## config.mk

```make
export PLATFORM = asap7
export DESIGN_NAME = dr_adder_driver
export DESIGN_NICKNAME = d
export VERILOG_FILES = /design/src/rtl/dr_pkg.sv /design/src/rtl/dr_sync.sv /design/src/rtl/dr_adder_driver.sv
export SDC_FILE = /design/constraint.sdc
export NUM_CORES = 1
export LEC_CHECK = 0
export ABC_CLOCK_PERIOD_IN_PS = 175
export BUFFER_PORTS_ARGS = -buffer_cell BUFx2_ASAP7_75t_R
export CAP_MARGIN = 20
export CORE_UTILIZATION = 49
export CORNER = BC
export DETAILED_ROUTE_END_ITERATION = 6
export HOLD_SLACK_MARGIN = 8.0
export PLACE_DENSITY_LB_ADDON = 0.08
export SLEW_MARGIN = 5
export SYNTH_ARGS = -nofsm -noshare
export SYNTH_HDL_FRONTEND = slang
export SYNTH_SLANG_ARGS = --single-unit
```

## constraint.sdc

```tcl
# times in ps, capacitances in fF
create_clock -name clk -period 175 [get_ports clk]
set_input_delay 26.25 -clock clk [delete_from_list [all_inputs] [get_ports clk]]
set_output_delay 26.25 -clock clk [all_outputs]
set_load 1 [all_outputs]
```

## src/rtl/dr_pkg.sv

```systemverilog
// Shared dual-rail encoding, handshake state type and codec helpers for the
// dual-rail adder driver.
package dr_pkg;

  localparam logic [1:0] DR_NULL    = 2'b00;
  localparam logic [1:0] DR_ONE     = 2'b01;
  localparam logic [1:0] DR_ZERO    = 2'b10;
  localparam logic [1:0] DR_ILLEGAL = 2'b11;

  typedef enum logic [1:0] {
    IDLE,
    DATA,
    NULL,
    DONE
  } dr_state_e;

  function automatic logic [1:0] dr_encode(input logic b);
    return b ? DR_ONE : DR_ZERO;
  endfunction

  function automatic logic dr_decode(input logic [1:0] pair);
    return pair == DR_ONE;
  endfunction

endpackage

```

## src/rtl/dr_sync.sv

```systemverilog
// Multi-flop synchronizer bringing self-timed dual-rail outputs into the clk
// domain; every flop resets to zero, which reads as all-NULL.
module dr_sync #(
  parameter int WIDTH  = 1,
  parameter int STAGES = 2
) (
  input  logic             clk,
  input  logic             rst_n,
  input  logic [WIDTH-1:0] data_i,
  output logic [WIDTH-1:0] data_o
);

  logic [WIDTH-1:0] stage_q [STAGES];

  // NOTE: the flop array is reset explicitly, element by element; an unreset
  // stage could present a stale "complete" code right after reset.
  always_ff @(posedge clk or negedge rst_n) begin
    if (!rst_n) begin
      for (int i = 0; i < STAGES; i++) stage_q[i] <= '0;
    end else begin
      stage_q[0] <= data_i;
      for (int i = 1; i < STAGES; i++) stage_q[i] <= stage_q[i-1];
    end
  end

  assign data_o = stage_q[STAGES-1];

endmodule

```

## src/rtl/dr_adder_driver.sv

```systemverilog
// Clocked four-phase initiator for the dual-rail adder: encodes operands, waits
// for completion and emptiness, decodes sum/carry. Per-phase timeout: DR_TIMEOUT_EN.
module dr_adder_driver
  import dr_pkg::*;
#(
  parameter int DIGITS      = 4,
  parameter int SYNC_STAGES = 2
`ifdef DR_TIMEOUT_EN
  , parameter int TIMEOUT   = 255
`endif
) (
  input  logic                clk,
  input  logic                rst_n,
  input  logic                start,
  input  logic [DIGITS-1:0]   op_a,
  input  logic [DIGITS-1:0]   op_b,
  input  logic                cin,
  output logic                busy,
  output logic                done,
  output logic [DIGITS-1:0]   sum,
  output logic                cout,
  output logic                error,
  output logic [2*DIGITS-1:0] dr_a,
  output logic [2*DIGITS-1:0] dr_b,
  output logic [1:0]          dr_cin,
  input  logic [2*DIGITS-1:0] dr_s,
  input  logic [1:0]          dr_cout
);

  localparam int PAIRS = DIGITS + 1;

  dr_state_e           state_q;
  logic [2*DIGITS-1:0] dr_a_q, dr_b_q;
  logic [1:0]          dr_cin_q;
  logic                busy_q, done_q, cout_q, error_q;
  logic [DIGITS-1:0]   sum_q;

  logic [2*PAIRS-1:0]  rsp_sync;

  dr_sync #(
    .WIDTH  (2*PAIRS),
    .STAGES (SYNC_STAGES)
  ) u_sync (
    .clk    (clk),
    .rst_n  (rst_n),
    .data_i ({dr_cout, dr_s}),
    .data_o (rsp_sync)
  );

  logic                rsp_complete, rsp_empty, rsp_illegal;
  logic [DIGITS-1:0]   sum_d;
  logic                cout_d;
  logic [2*DIGITS-1:0] dr_a_d, dr_b_d;

  // NOTE: every always_comb output gets a default before the loops so no
  // path leaves a signal unassigned and no latch is inferred.
  always_comb begin
    rsp_complete = 1'b1;
    rsp_empty    = 1'b1;
    rsp_illegal  = 1'b0;
    sum_d        = '0;
    dr_a_d       = '0;
    dr_b_d       = '0;
    for (int i = 0; i < PAIRS; i++) begin
      if (rsp_sync[2*i +: 2] == DR_NULL) rsp_complete = 1'b0;
      else                               rsp_empty    = 1'b0;
      if (rsp_sync[2*i +: 2] == DR_ILLEGAL) rsp_illegal = 1'b1;
    end
    for (int i = 0; i < DIGITS; i++) begin
      sum_d[i]           = dr_decode(rsp_sync[2*i +: 2]);
      dr_a_d[2*i +: 2]   = dr_encode(op_a[i]);
      dr_b_d[2*i +: 2]   = dr_encode(op_b[i]);
    end
    cout_d = dr_decode(rsp_sync[2*DIGITS +: 2]);
  end

  logic timeout;

`ifdef DR_TIMEOUT_EN
  localparam int CW = $clog2(TIMEOUT + 1);
  logic [CW-1:0] cnt_q;
  logic          phase_exit;

  assign timeout    = (cnt_q == CW'(TIMEOUT - 1));
  assign phase_exit = ((state_q == DATA) && (rsp_illegal || rsp_complete || timeout)) ||
                      ((state_q == NULL) && (rsp_empty || timeout));

  // Counts cycles spent in the current DATA or NULL phase; restarts on every exit.
  always_ff @(posedge clk or negedge rst_n) begin
    if (!rst_n)                                          cnt_q <= '0;
    else if (phase_exit || !(state_q inside {DATA, NULL})) cnt_q <= '0;
    else                                                 cnt_q <= cnt_q + 1'b1;
  end
`else
  assign timeout = 1'b0;
`endif

  // NOTE: all state and registered outputs use non-blocking assignments so
  // every branch sees the values from before this edge.
  always_ff @(posedge clk or negedge rst_n) begin
    if (!rst_n) begin
      state_q  <= IDLE;
      dr_a_q   <= '0;
      dr_b_q   <= '0;
      dr_cin_q <= DR_NULL;
      busy_q   <= 1'b0;
      done_q   <= 1'b0;
      sum_q    <= '0;
      cout_q   <= 1'b0;
      error_q  <= 1'b0;
    end else begin
      case (state_q)
        IDLE: begin
          if (start) begin
            dr_a_q   <= dr_a_d;
            dr_b_q   <= dr_b_d;
            dr_cin_q <= dr_encode(cin);
            busy_q   <= 1'b1;
            error_q  <= 1'b0;
            state_q  <= DATA;
          end
        end
        DATA: begin
          // An illegal code wins over completion; the result is then discarded.
          if (rsp_illegal || (!rsp_complete && timeout)) begin
            error_q  <= 1'b1;
            dr_a_q   <= '0;
            dr_b_q   <= '0;
            dr_cin_q <= DR_NULL;
            state_q  <= NULL;
          end else if (rsp_complete) begin
            sum_q    <= sum_d;
            cout_q   <= cout_d;
            dr_a_q   <= '0;
            dr_b_q   <= '0;
            dr_cin_q <= DR_NULL;
            state_q  <= NULL;
          end
        end
        NULL: begin
          if (rsp_empty || timeout) begin
            if (!rsp_empty) error_q <= 1'b1;
            done_q  <= 1'b1;
            busy_q  <= 1'b0;
            state_q <= DONE;
          end
        end
        DONE: begin
          done_q  <= 1'b0;
          state_q <= IDLE;
        end
        default: state_q <= IDLE;
      endcase
    end
  end

  assign dr_a   = dr_a_q;
  assign dr_b   = dr_b_q;
  assign dr_cin = dr_cin_q;
  assign busy   = busy_q;
  assign done   = done_q;
  assign sum    = sum_q;
  assign cout   = cout_q;
  assign error  = error_q;

endmodule

```

==> flow_metrics.env, run 1 <==
export IMPL_status="complete, no violations"
export IMPL_synth_seq_cells=48
export IMPL_vdd_ir_drop_worst_mv=8.504
export IMPL_fin_tns_setup_ps=0
export IMPL_worst_slew_pin_slew_ps=59.14
export IMPL_rows=27
export IMPL_die_x_um=9.583
export IMPL_syn2layout_area_growth_pct=49.46
export IMPL_grt_start_max_net_pins=19
export IMPL_use_m4_pct=3.376
export IMPL_critPathArrivalTime_ps=202
export IMPL_grt_busiest_layer="M3"
export IMPL_cts_made_buffers=5
export IMPL_cts_root_to_sink_buffers=2
export IMPL_hold_violations=0
export IMPL_m3_usage_pct=16.36
export IMPL_drt_wirelength_per_cell_um=1.344
export IMPL_groute_layer_m2_usage_pct=14.51
export IMPL_crit_fanout=7
export IMPL_io_pins=48
export IMPL_floorplan_initialDensity_pct=51.50
export IMPL_seq_area_um2=18.20
export IMPL_period_share_pct=99.19
export IMPL_final_cell_mix="113 x BUFx2, 52 x INVx1, 48 x DFFASRHQNx1, 48 x TIEHIx1, 20 x OAI22x1"
export IMPL_pre_cts_ws_ps=3.908
export IMPL_async_flop_share_pct=100.0
export IMPL_synth_area_per_cell_um2=0.1718
export IMPL_post_synth_main_area_contributors="DFFASRHQNx1 65%, OAI22x1 10%, INVx1 8.1%"
export IMPL_yosysWarnings=1
export IMPL_seq_area_frac_synth_pct=64.56
export IMPL_grt_overflow=0
export IMPL_synth_area_leader_cell="DFFASRHQNx1"
export IMPL_maxSlewHeadroom_pct=81.52
export IMPL_min_period_ps=173.6
export IMPL_htreeDepth=2
export IMPL_ys_types=23
export IMPL_synth_simple_area_share_pct=6.880
export IMPL_whs_ps=11.01
export IMPL_antenna_cells=0
export IMPL_grt_pass1_vias=2045
export IMPL_fin_ws_ps=1.413
export IMPL_gp_congestion=0.5119
export IMPL_first_pass_iters=2
export IMPL_start_kind="flop"
export IMPL_layout_commonest_cell="BUFx2"
export IMPL_drcViolationCount=0
export IMPL_crit_type="reg2reg"
export IMPL_clk_latency_ps=42
export IMPL_via_per_inst=5.276
export IMPL_synth_comb_area_leader="compound AO/OA/AOI/OAI gates"
export IMPL_critPathRequiredTime_ps=203
export IMPL_cts_sinks=48
export IMPL_power_total_uw=1244
export IMPL_fill_cells=274
export IMPL_rsz0062_at_grt="yes"
export IMPL_synth_top_area_share_pct=64.56
export IMPL_ys_flop_type="DFFASRHQNx1"
export IMPL_syn_inst=164
export IMPL_setup_viol=0
export IMPL_clock_skew_ps=4.324
export IMPL_nets=365
export IMPL_cts_tree="done"
export IMPL_synth_compound_area_share_pct=17.69
export IMPL_dieArea_um2=91.83
export IMPL_ant_nets=0
export IMPL_root_buffer="BUFx2"
export IMPL_io_buffers=47
export IMPL_drt_initial_drc_count=39
export IMPL_path_clk_slew_ps=33
export IMPL_p_leak_uw=0.01743
export IMPL_power_density_nw_per_um2=29530
export IMPL_coreArea_um2=54.72
export IMPL_vias=2100
export IMPL_grt_total_usage_pct=7.681
export IMPL_max_cap_viol_count=0
export IMPL_synth_adder_area_share_pct=0
export IMPL_fmax_ghz=5.761
export IMPL_die_h_um=9.583
export IMPL_wl_um=535
export IMPL_grt_pass1_wl_um=884
export IMPL_end_kind="flop"
export IMPL_synth_xor_area_share_pct=0
export IMPL_slew_violations=0
export IMPL_syn_area_um2=28.18
export IMPL_hp_class="in2reg"
export IMPL_multi_input_area_um2=7.275
export IMPL_hpwl_um=341.9
export IMPL_layout_drive_gt1_share_pct=44.48
## routing by layer
metal | wire length (µm) | share of wire [%] | up-vias
M7 | 0 | 0 | -
M2 | 173 | 32 | 1136
M4 | 47 | 8.8 | 31
M1 | - | - | 835
M6 | 0 | 0 | 0
M5 | 30 | 5.6 | 0
M3 | 285 | 53 | 98
## critical path, stage by stage (launching register included)
cell         delay, ps
DFFASRHQNx1         57
NOR2x1              10
OR5x2               39
OA21x2              23
BUFx6f              17
OAI22x1             11
## cell type report
type | count | area share [%]
tap | 54 | 3.738
sequential | 48 | 43.20
clock inverter | 3 | 0.6577
clock buffer | 5 | 0.8654
tie | 48 | 4.984
inverter | 53 | 5.538
timing repair buffer | 129 | 23.75
multi-input combinational | 58 | 17.27
## synthesized netlist by cell type (2+ instances only)
library cell and instances:
OA22x2 3, OAI22x1 20, DFFASRHQNx1 48, BUFx12f 2, OA21x2 3, NOR2x1 2, INVx1 52, AND4x1 6
AND5x1 2, AO21x1 9, OR2x2 2, NAND2x1 4
## stage by stage
| stage | instances | area [µm²] | utilization, % |
|---|---|---|---|
| final | 398 | 42.12 | 76.98 |
| after global routing | 398 | 42.12 | 76.98 |
| after CTS | 393 | 41.66 | 76.13 |
| after detailed placement | 325 | 36.22 | 66.19 |
| after global placement | 325 | 36.22 | 66.19 |
| after floorplan | 211 | 30.24 | - |
## timing repair
action	CTS	global route
endpoints found under the setup margin	20	21
pin swaps	3	7
setup buffers	0	3
cloned	1	0
hold buffers	59	2
resized for setup	5	0
endpoints found under the hold margin	47	2
## kinds of logic (layout without fill, tap and decap cells)
| family | after synthesis | count (layout) |
|---|---|---|
| buf+inv | 57 | 190 |
| flops | 48 | 48 |
| compound gates | 39 | 39 |
| simple gates | 19 | 19 |
| other cells | 1 | 48 |
## flip-flops by register name (all words and copies together), names as in the netlist
| name | count |
|---|---|
| busy | 1 |
| sum | 4 |
| cout | 1 |
| state_q | 2 |
| done | 1 |
| error | 1 |
| dr_b | 8 |
| u_sync.stage_q | 10 |
| dr_a | 8 |
| dr_cin | 2 |
| u_sync.data_o | 10 |
## where the power goes
part           switching (µW)  leakage [µW]  internal (µW)
logic                     247        0.0116            260
registers                69.3       0.00544            471
clock network             143      0.000429           53.4
## final timing paths
kind                                         startpoint                      endpoint  slack [ps]  cells past startpoint
max in group asynchronous                         rst_n           dr_b[1]$_DFFE_PN0P_         132                      4
setup reg to reg             u_sync.data_o[2]$_DFF_PN0_           dr_a[7]$_DFFE_PN0P_           1                      5
setup / recovery             u_sync.data_o[2]$_DFF_PN0_           dr_a[7]$_DFFE_PN0P_           1                      5
min in group asynchronous                         rst_n  u_sync.stage_q[14]$_DFF_PN0_          17                      4
hold / removal                                  op_b[3]           dr_b[7]$_DFFE_PN0P_          11                      4
hold reg to reg            u_sync.stage_q[17]$_DFF_PN0_    u_sync.data_o[7]$_DFF_PN0_          29                      1
No activity file was read; power rests on OpenSTA's default activity.
==> inputs of run 2 (changes only) <==
- CORE_UTILIZATION: 49 -> 25
==> flow_metrics.env, run 2 (same netlist as run 1, synthesis figures left out) <==
export IMPL_crit_chain="BUFx3 -> AO22x2 -> NOR2x2 -> OA21x2 -> BUFx6f -> OAI22x1"
export IMPL_nets=365
export IMPL_drt_wirelength_per_cell_um=1.280
export IMPL_slew_violations=0
export IMPL_max_stage_delay_ps=50
export IMPL_hpwl_um=367.4
export IMPL_fill_cells=618
export IMPL_power_density_nw_per_um2=29280
export IMPL_max_cap_viol_count=0
export IMPL_final_area_um2=42.84
export IMPL_root_buffer="BUFx2"
export IMPL_seq_area_um2=18.20
export IMPL_floorplan_initialDensity_pct=25.29
export IMPL_crit_fanout=8
export IMPL_whs_ps=15.06
export IMPL_syn2layout_area_growth_pct=51.99
export IMPL_internal_power_uw=805.8
export IMPL_grt_total_usage_pct=4.353
export IMPL_dieArea_um2=159.2
export IMPL_coreArea_um2=111.5
export IMPL_vdd_ir_drop_worst_mv=8.146
export IMPL_die_h_um=12.62
export IMPL_grt_start_max_net_pins=49
export IMPL_clkPwrFrac_pct=17.8
export IMPL_io_buffers=47
export IMPL_period_share_pct=98.86
export IMPL_via_per_inst=4.941
export IMPL_end_kind="flop"
export IMPL_cts_tree="done"
export IMPL_path_delay_family="compound AO/OA/AOI/OAI gates"
export IMPL_layout_drive_gt1_share_pct=44.48
export IMPL_p_leak_uw=0.01735
export IMPL_io_pins=48
export IMPL_switching_share_pct=35.74
export IMPL_final_util_pct=38.44
export IMPL_netSwitchingPower_uw=448.3
export IMPL_final_cells=422
export IMPL_clk_latency_ps=42
export IMPL_path_clk_slew_ps=33
export IMPL_hold_violations=0
export IMPL_drt_initial_drc_count=45
export IMPL_fmax_ghz=5.780
export IMPL_rows=39
export IMPL_critPathRequiredTime_ps=203
export IMPL_grt_overflow=0
export IMPL_htreeDepth=2
export IMPL_drcViolationCount=0
export IMPL_layout_commonest_cell="BUFx2"
export IMPL_cp_num_buf_inv=2
export IMPL_setup_viol=0
export IMPL_wl_um=540
export IMPL_clock_skew_ps=4.019
export IMPL_cts_root_to_sink_buffers=2
export IMPL_die_x_um=12.62
export IMPL_status="complete, no violations"
export IMPL_worst_slew_pin_slew_ps=67.82
export IMPL_hp_class="in2reg"
export IMPL_antenna_cells=0
export IMPL_min_period_ps=173.0
export IMPL_combPwrFrac_pct=39.3
export IMPL_first_pass_iters=2
export IMPL_slowest_stage="DFFASRHQNx1"
export IMPL_grt_pass1_wl_um=910
export IMPL_cts_made_buffers=5
export IMPL_placed_cell_area_um2=37.00
export IMPL_place_inst=350
export IMPL_critPathArrivalTime_ps=201
export IMPL_fin_tns_setup_ps=0
export IMPL_multi_input_area_um2=7.377
export IMPL_cts_sinks=48
export IMPL_start_kind="flop"
export IMPL_gp_congestion=0.5260
export IMPL_ant_nets=0
export IMPL_final_cell_mix="113 x BUFx2, 52 x INVx1, 48 x DFFASRHQNx1, 48 x TIEHIx1, 20 x OAI22x1"
export IMPL_p_seq_share_pct=42.9
export IMPL_rsz0062_at_grt="yes"
export IMPL_crit_type="reg2reg"
export IMPL_grt_pass1_vias=2064
export IMPL_maxSlewHeadroom_pct=78.81
export IMPL_vias=2085
-- run 2: timing repair --
item                                   4_1_cts  5_1_grt
endpoints found under the hold margin       77        1
hold buffers                                60        1
gates cloned                                 1        0
resized for setup                            2        1
setup endpoints to repair                   21       19
pin swaps                                    1        4
setup buffers                                1        1
-- run 2: through the flow --
| step | worst slack, ps | total power [µW] |
|---|---|---|
| final | 1.994 | 1254 |
| after global routing | -4.033 | 1310 |
| after CTS | 0.5604 | 1271 |
| after detailed placement | 1.783 | 1014 |
| after global placement | 2.250 | 1013 |
| after floorplan | -11.21 | 868.7 |
-- run 2: worst min-delay path, delay by kind of cell --
kind / cells / cell delay, ps
buffers and inverters: 4 / 46
-- run 2: path summary, 6_finish.rpt --
path | from | to | slack (ps) | cells after the start
max reg2reg | u_sync.data_o[7]$_DFF_PN0_ | dr_a[3]$_DFFE_PN0P_ | 2 | 6
min | dr_cout[0] | u_sync.stage_q[18]$_DFF_PN0_ | 15 | 4
max in group asynchronous | rst_n | u_sync.data_o[8]$_DFF_PN0_ | 136 | 4
min reg2reg | u_sync.stage_q[11]$_DFF_PN0_ | u_sync.data_o[1]$_DFF_PN0_ | 29 | 1
min in group asynchronous | rst_n | sum[3]$_DFFE_PN0P_ | 16 | 4
max | u_sync.data_o[7]$_DFF_PN0_ | dr_a[3]$_DFFE_PN0P_ | 2 | 6
-- run 2: area by class of cell --
cell class	count	area share (%)
timing repair buffer	128	22.87
tie	48	4.901
sequential	48	42.48
clock buffer	6	1.396
clock inverter	2	0.3744
inverter	53	5.446
tap	78	5.310
multi-input combinational	59	17.22
-- run 2: power by group through the flow --
stage	combinational [µW]	clock, µW	sequential [µW]
floorplan	316	0	553
global placement	463	0	550
detailed placement	465	0	549
CTS	499	233	539
global route	523	242	545
finish	493	223	538
-- run 2: metal layers --
layer,vias up,global-route usage (%),wire (µm)
M7,-,0,0
M6,0,0,0
M5,0,2.319,32
M4,32,1.603,31
M3,73,8.111,250
M2,1144,9.522,226
M1,836,-,-
==> inputs of run 3 (changes only) <==
- ABC_AREA: unset -> 1
- CORE_UTILIZATION: 25 -> 50
==> flow_metrics.env, run 3 <==
export IMPL_status="complete, no violations"
export IMPL_io_pins=48
export IMPL_coreArea_um2=59.19
export IMPL_htreeDepth=2
export IMPL_floorplan_initialDensity_pct=52.29
export IMPL_end_kind="flop"
export IMPL_maxSlewHeadroom_pct=76.22
export IMPL_final_util_pct=73.20
export IMPL_grt_start_max_net_pins=25
export IMPL_clock_skew_ps=4.711
export IMPL_antenna_cells=0
export IMPL_synth_top_area_share_pct=58.78
export IMPL_power_total_uw=1401
export IMPL_io_buffers=47
export IMPL_clk_latency_ps=42
export IMPL_ys_flop_type="DFFASRHQNx1"
export IMPL_cts_sinks=48
export IMPL_routed_top_layer="M5"
export IMPL_power_density_nw_per_um2=32330
export IMPL_synth_area_per_cell_um2=0.1579
export IMPL_final_area_um2=43.33
export IMPL_drt_initial_drc_count=23
export IMPL_die_x_um=9.868
export IMPL_crit_fanout=9
export IMPL_wl_um=512
export IMPL_ant_nets=0
export IMPL_grt_total_usage_pct=7.005
export IMPL_synth_area_leader_cell="DFFASRHQNx1"
export IMPL_start_kind="flop"
export IMPL_ys_types=23
export IMPL_die_h_um=9.868
export IMPL_placed_cell_area_um2=38.81
export IMPL_wirelength_m2_um=179
export IMPL_vias=2117
export IMPL_cp_num_buf_inv=1
export IMPL_synth_seq_cells=48
export IMPL_fmax_ghz=5.894
export IMPL_period_share_pct=96.96
export IMPL_syn_inst=196
export IMPL_p_leak_uw=0.01920
export IMPL_yosysMostFrequentCell="DFFASRHQNx1"
export IMPL_setup_viol=0
export IMPL_grt_pass1_vias=2084
export IMPL_rsz0062_at_grt="yes"
export IMPL_max_stage_delay_ps=57
export IMPL_grt_overflow=0
export IMPL_max_cap_viol_count=0
export IMPL_cts_made_buffers=5
export IMPL_layout_commonest_cell="BUFx2"
export IMPL_slowest_stage="DFFASRHQNx1"
export IMPL_nets=378
export IMPL_root_buffer="BUFx2"
export IMPL_crit_chain="NOR2x1 -> NOR2x1 -> NAND2x1 -> NOR2x2 -> AOI21x1 -> BUFx6f -> OAI21x1"
export IMPL_worst_slew_pin_slew_ps=76.10
export IMPL_grt_pass1_wl_um=889
export IMPL_fin_tns_setup_ps=0
export IMPL_cts_root_to_sink_buffers=2
export IMPL_vdd_ir_drop_worst_mv=7.683
export IMPL_rows=28
export IMPL_whs_ps=9.219
export IMPL_yosysWarnings=1
export IMPL_syn2layout_area_growth_pct=39.99
export IMPL_cts_tree="done"
export IMPL_critPathArrivalTime_ps=197
export IMPL_wl_m4_um=48
export IMPL_cp_common_cell="NOR2x1"
export IMPL_gp_congestion=0.5372
export IMPL_critPathRequiredTime_ps=203
export IMPL_async_flop_share_pct=100.0
export IMPL_final_cell_mix="104 x BUFx2, 48 x DFFASRHQNx1, 48 x TIEHIx1, 45 x INVx1, 33 x OAI21x1"
export IMPL_via_per_inst=5.126
export IMPL_seq_area_frac_synth_pct=58.78
export IMPL_slew_violations=0
export IMPL_min_period_ps=169.7
export IMPL_crit_type="reg2reg"
export IMPL_synth_common_cells="48 x DFFASRHQNx1, 45 x INVx1, 33 x OAI21x1"
export IMPL_drt_wirelength_per_cell_um=1.240
export IMPL_hpwl_um=366.4
export IMPL_dieArea_um2=97.38
export IMPL_hold_violations=0
export IMPL_hp_class="in2reg"
export IMPL_post_synth_main_area_contributors="DFFASRHQNx1 59%, OAI21x1 12%, INVx1 6.4%"
export IMPL_wl_m3_um=265
export IMPL_syn_area_um2=30.95
export IMPL_path_delay_family="flip-flops"
export IMPL_first_pass_iters=2
export IMPL_drcViolationCount=0
export IMPL_layout_drive_gt1_share_pct=37.54
export IMPL_path_clk_slew_ps=31
==> run 3: layout make-up <==
class	count	area, µm²
tie	48	2.100
timing repair buffer	110	8.471
multi-input combinational	95	10.16
tap	56	1.633
clock buffer	5	0.3645
clock inverter	3	0.2187
sequential	48	18.20
inverter	48	2.187
fill	297	15.86
==> run 3: cell families after synthesis <==
logic type	share of synthesized area, %
buf+inv	8.243
flops	58.78
simple gates	18.75
compound gates	14.08
other cells	0.1413
==> run 3: worst paths after layout <==
| kind | start | slack (ps) | to | cells after the start |
|---|---|---|---|---|
| min in group asynchronous | rst_n | 14 | state_q[0]$_DFFE_PN0P_ | 4 |
| worst max-delay path | u_sync.data_o[8]$_DFF_PN0_ | 5 | dr_a[3]$_DFFE_PN0P_ | 7 |
| max in group asynchronous | rst_n | 125 | dr_b[4]$_DFFE_PN0P_ | 4 |
| worst min-delay path | cin | 9 | dr_cin[0]$_DFFE_PN0P_ | 4 |
| worst min register to register | u_sync.stage_q[12]$_DFF_PN0_ | 30 | u_sync.data_o[2]$_DFF_PN0_ | 1 |
| worst max register to register | u_sync.data_o[8]$_DFF_PN0_ | 5 | dr_a[3]$_DFFE_PN0P_ | 7 |
==> run 3: per-stage QoR <==
stage,setup WS [ps],cells
after detailed placement,9.786,352
after CTS,3.647,409
after floorplan,-9.023,243
final,5.327,413
after global routing,-0.5771,413
after global placement,12.45,352
==> run 3: report_power, final <==
part	switching, µW	internal [µW]
combinational	332	281
clock	136	49.2
sequential	91.2	512
==> run 3: tightest hold or removal path: stages <==
cell and delay [ps]:
BUFx2 10, BUFx2 14, NAND2x1 10, OAI21x1 6
==> run 3: repair_timing <==
action                                  in CTS  in global routing
endpoints found under the setup margin       0                 13
hold buffers                                49                  3
endpoints found under the hold margin       52                  3
setup buffers                                0                  0
gates resized for setup                      0                  3
==> run 3: metal layers <==
layer,GRT usage (%),up-vias
M1,-,868
M2,14.73,1121
M3,14.28,100
M4,3.059,28
M5,2.283,0
M6,0,0
M7,0,-
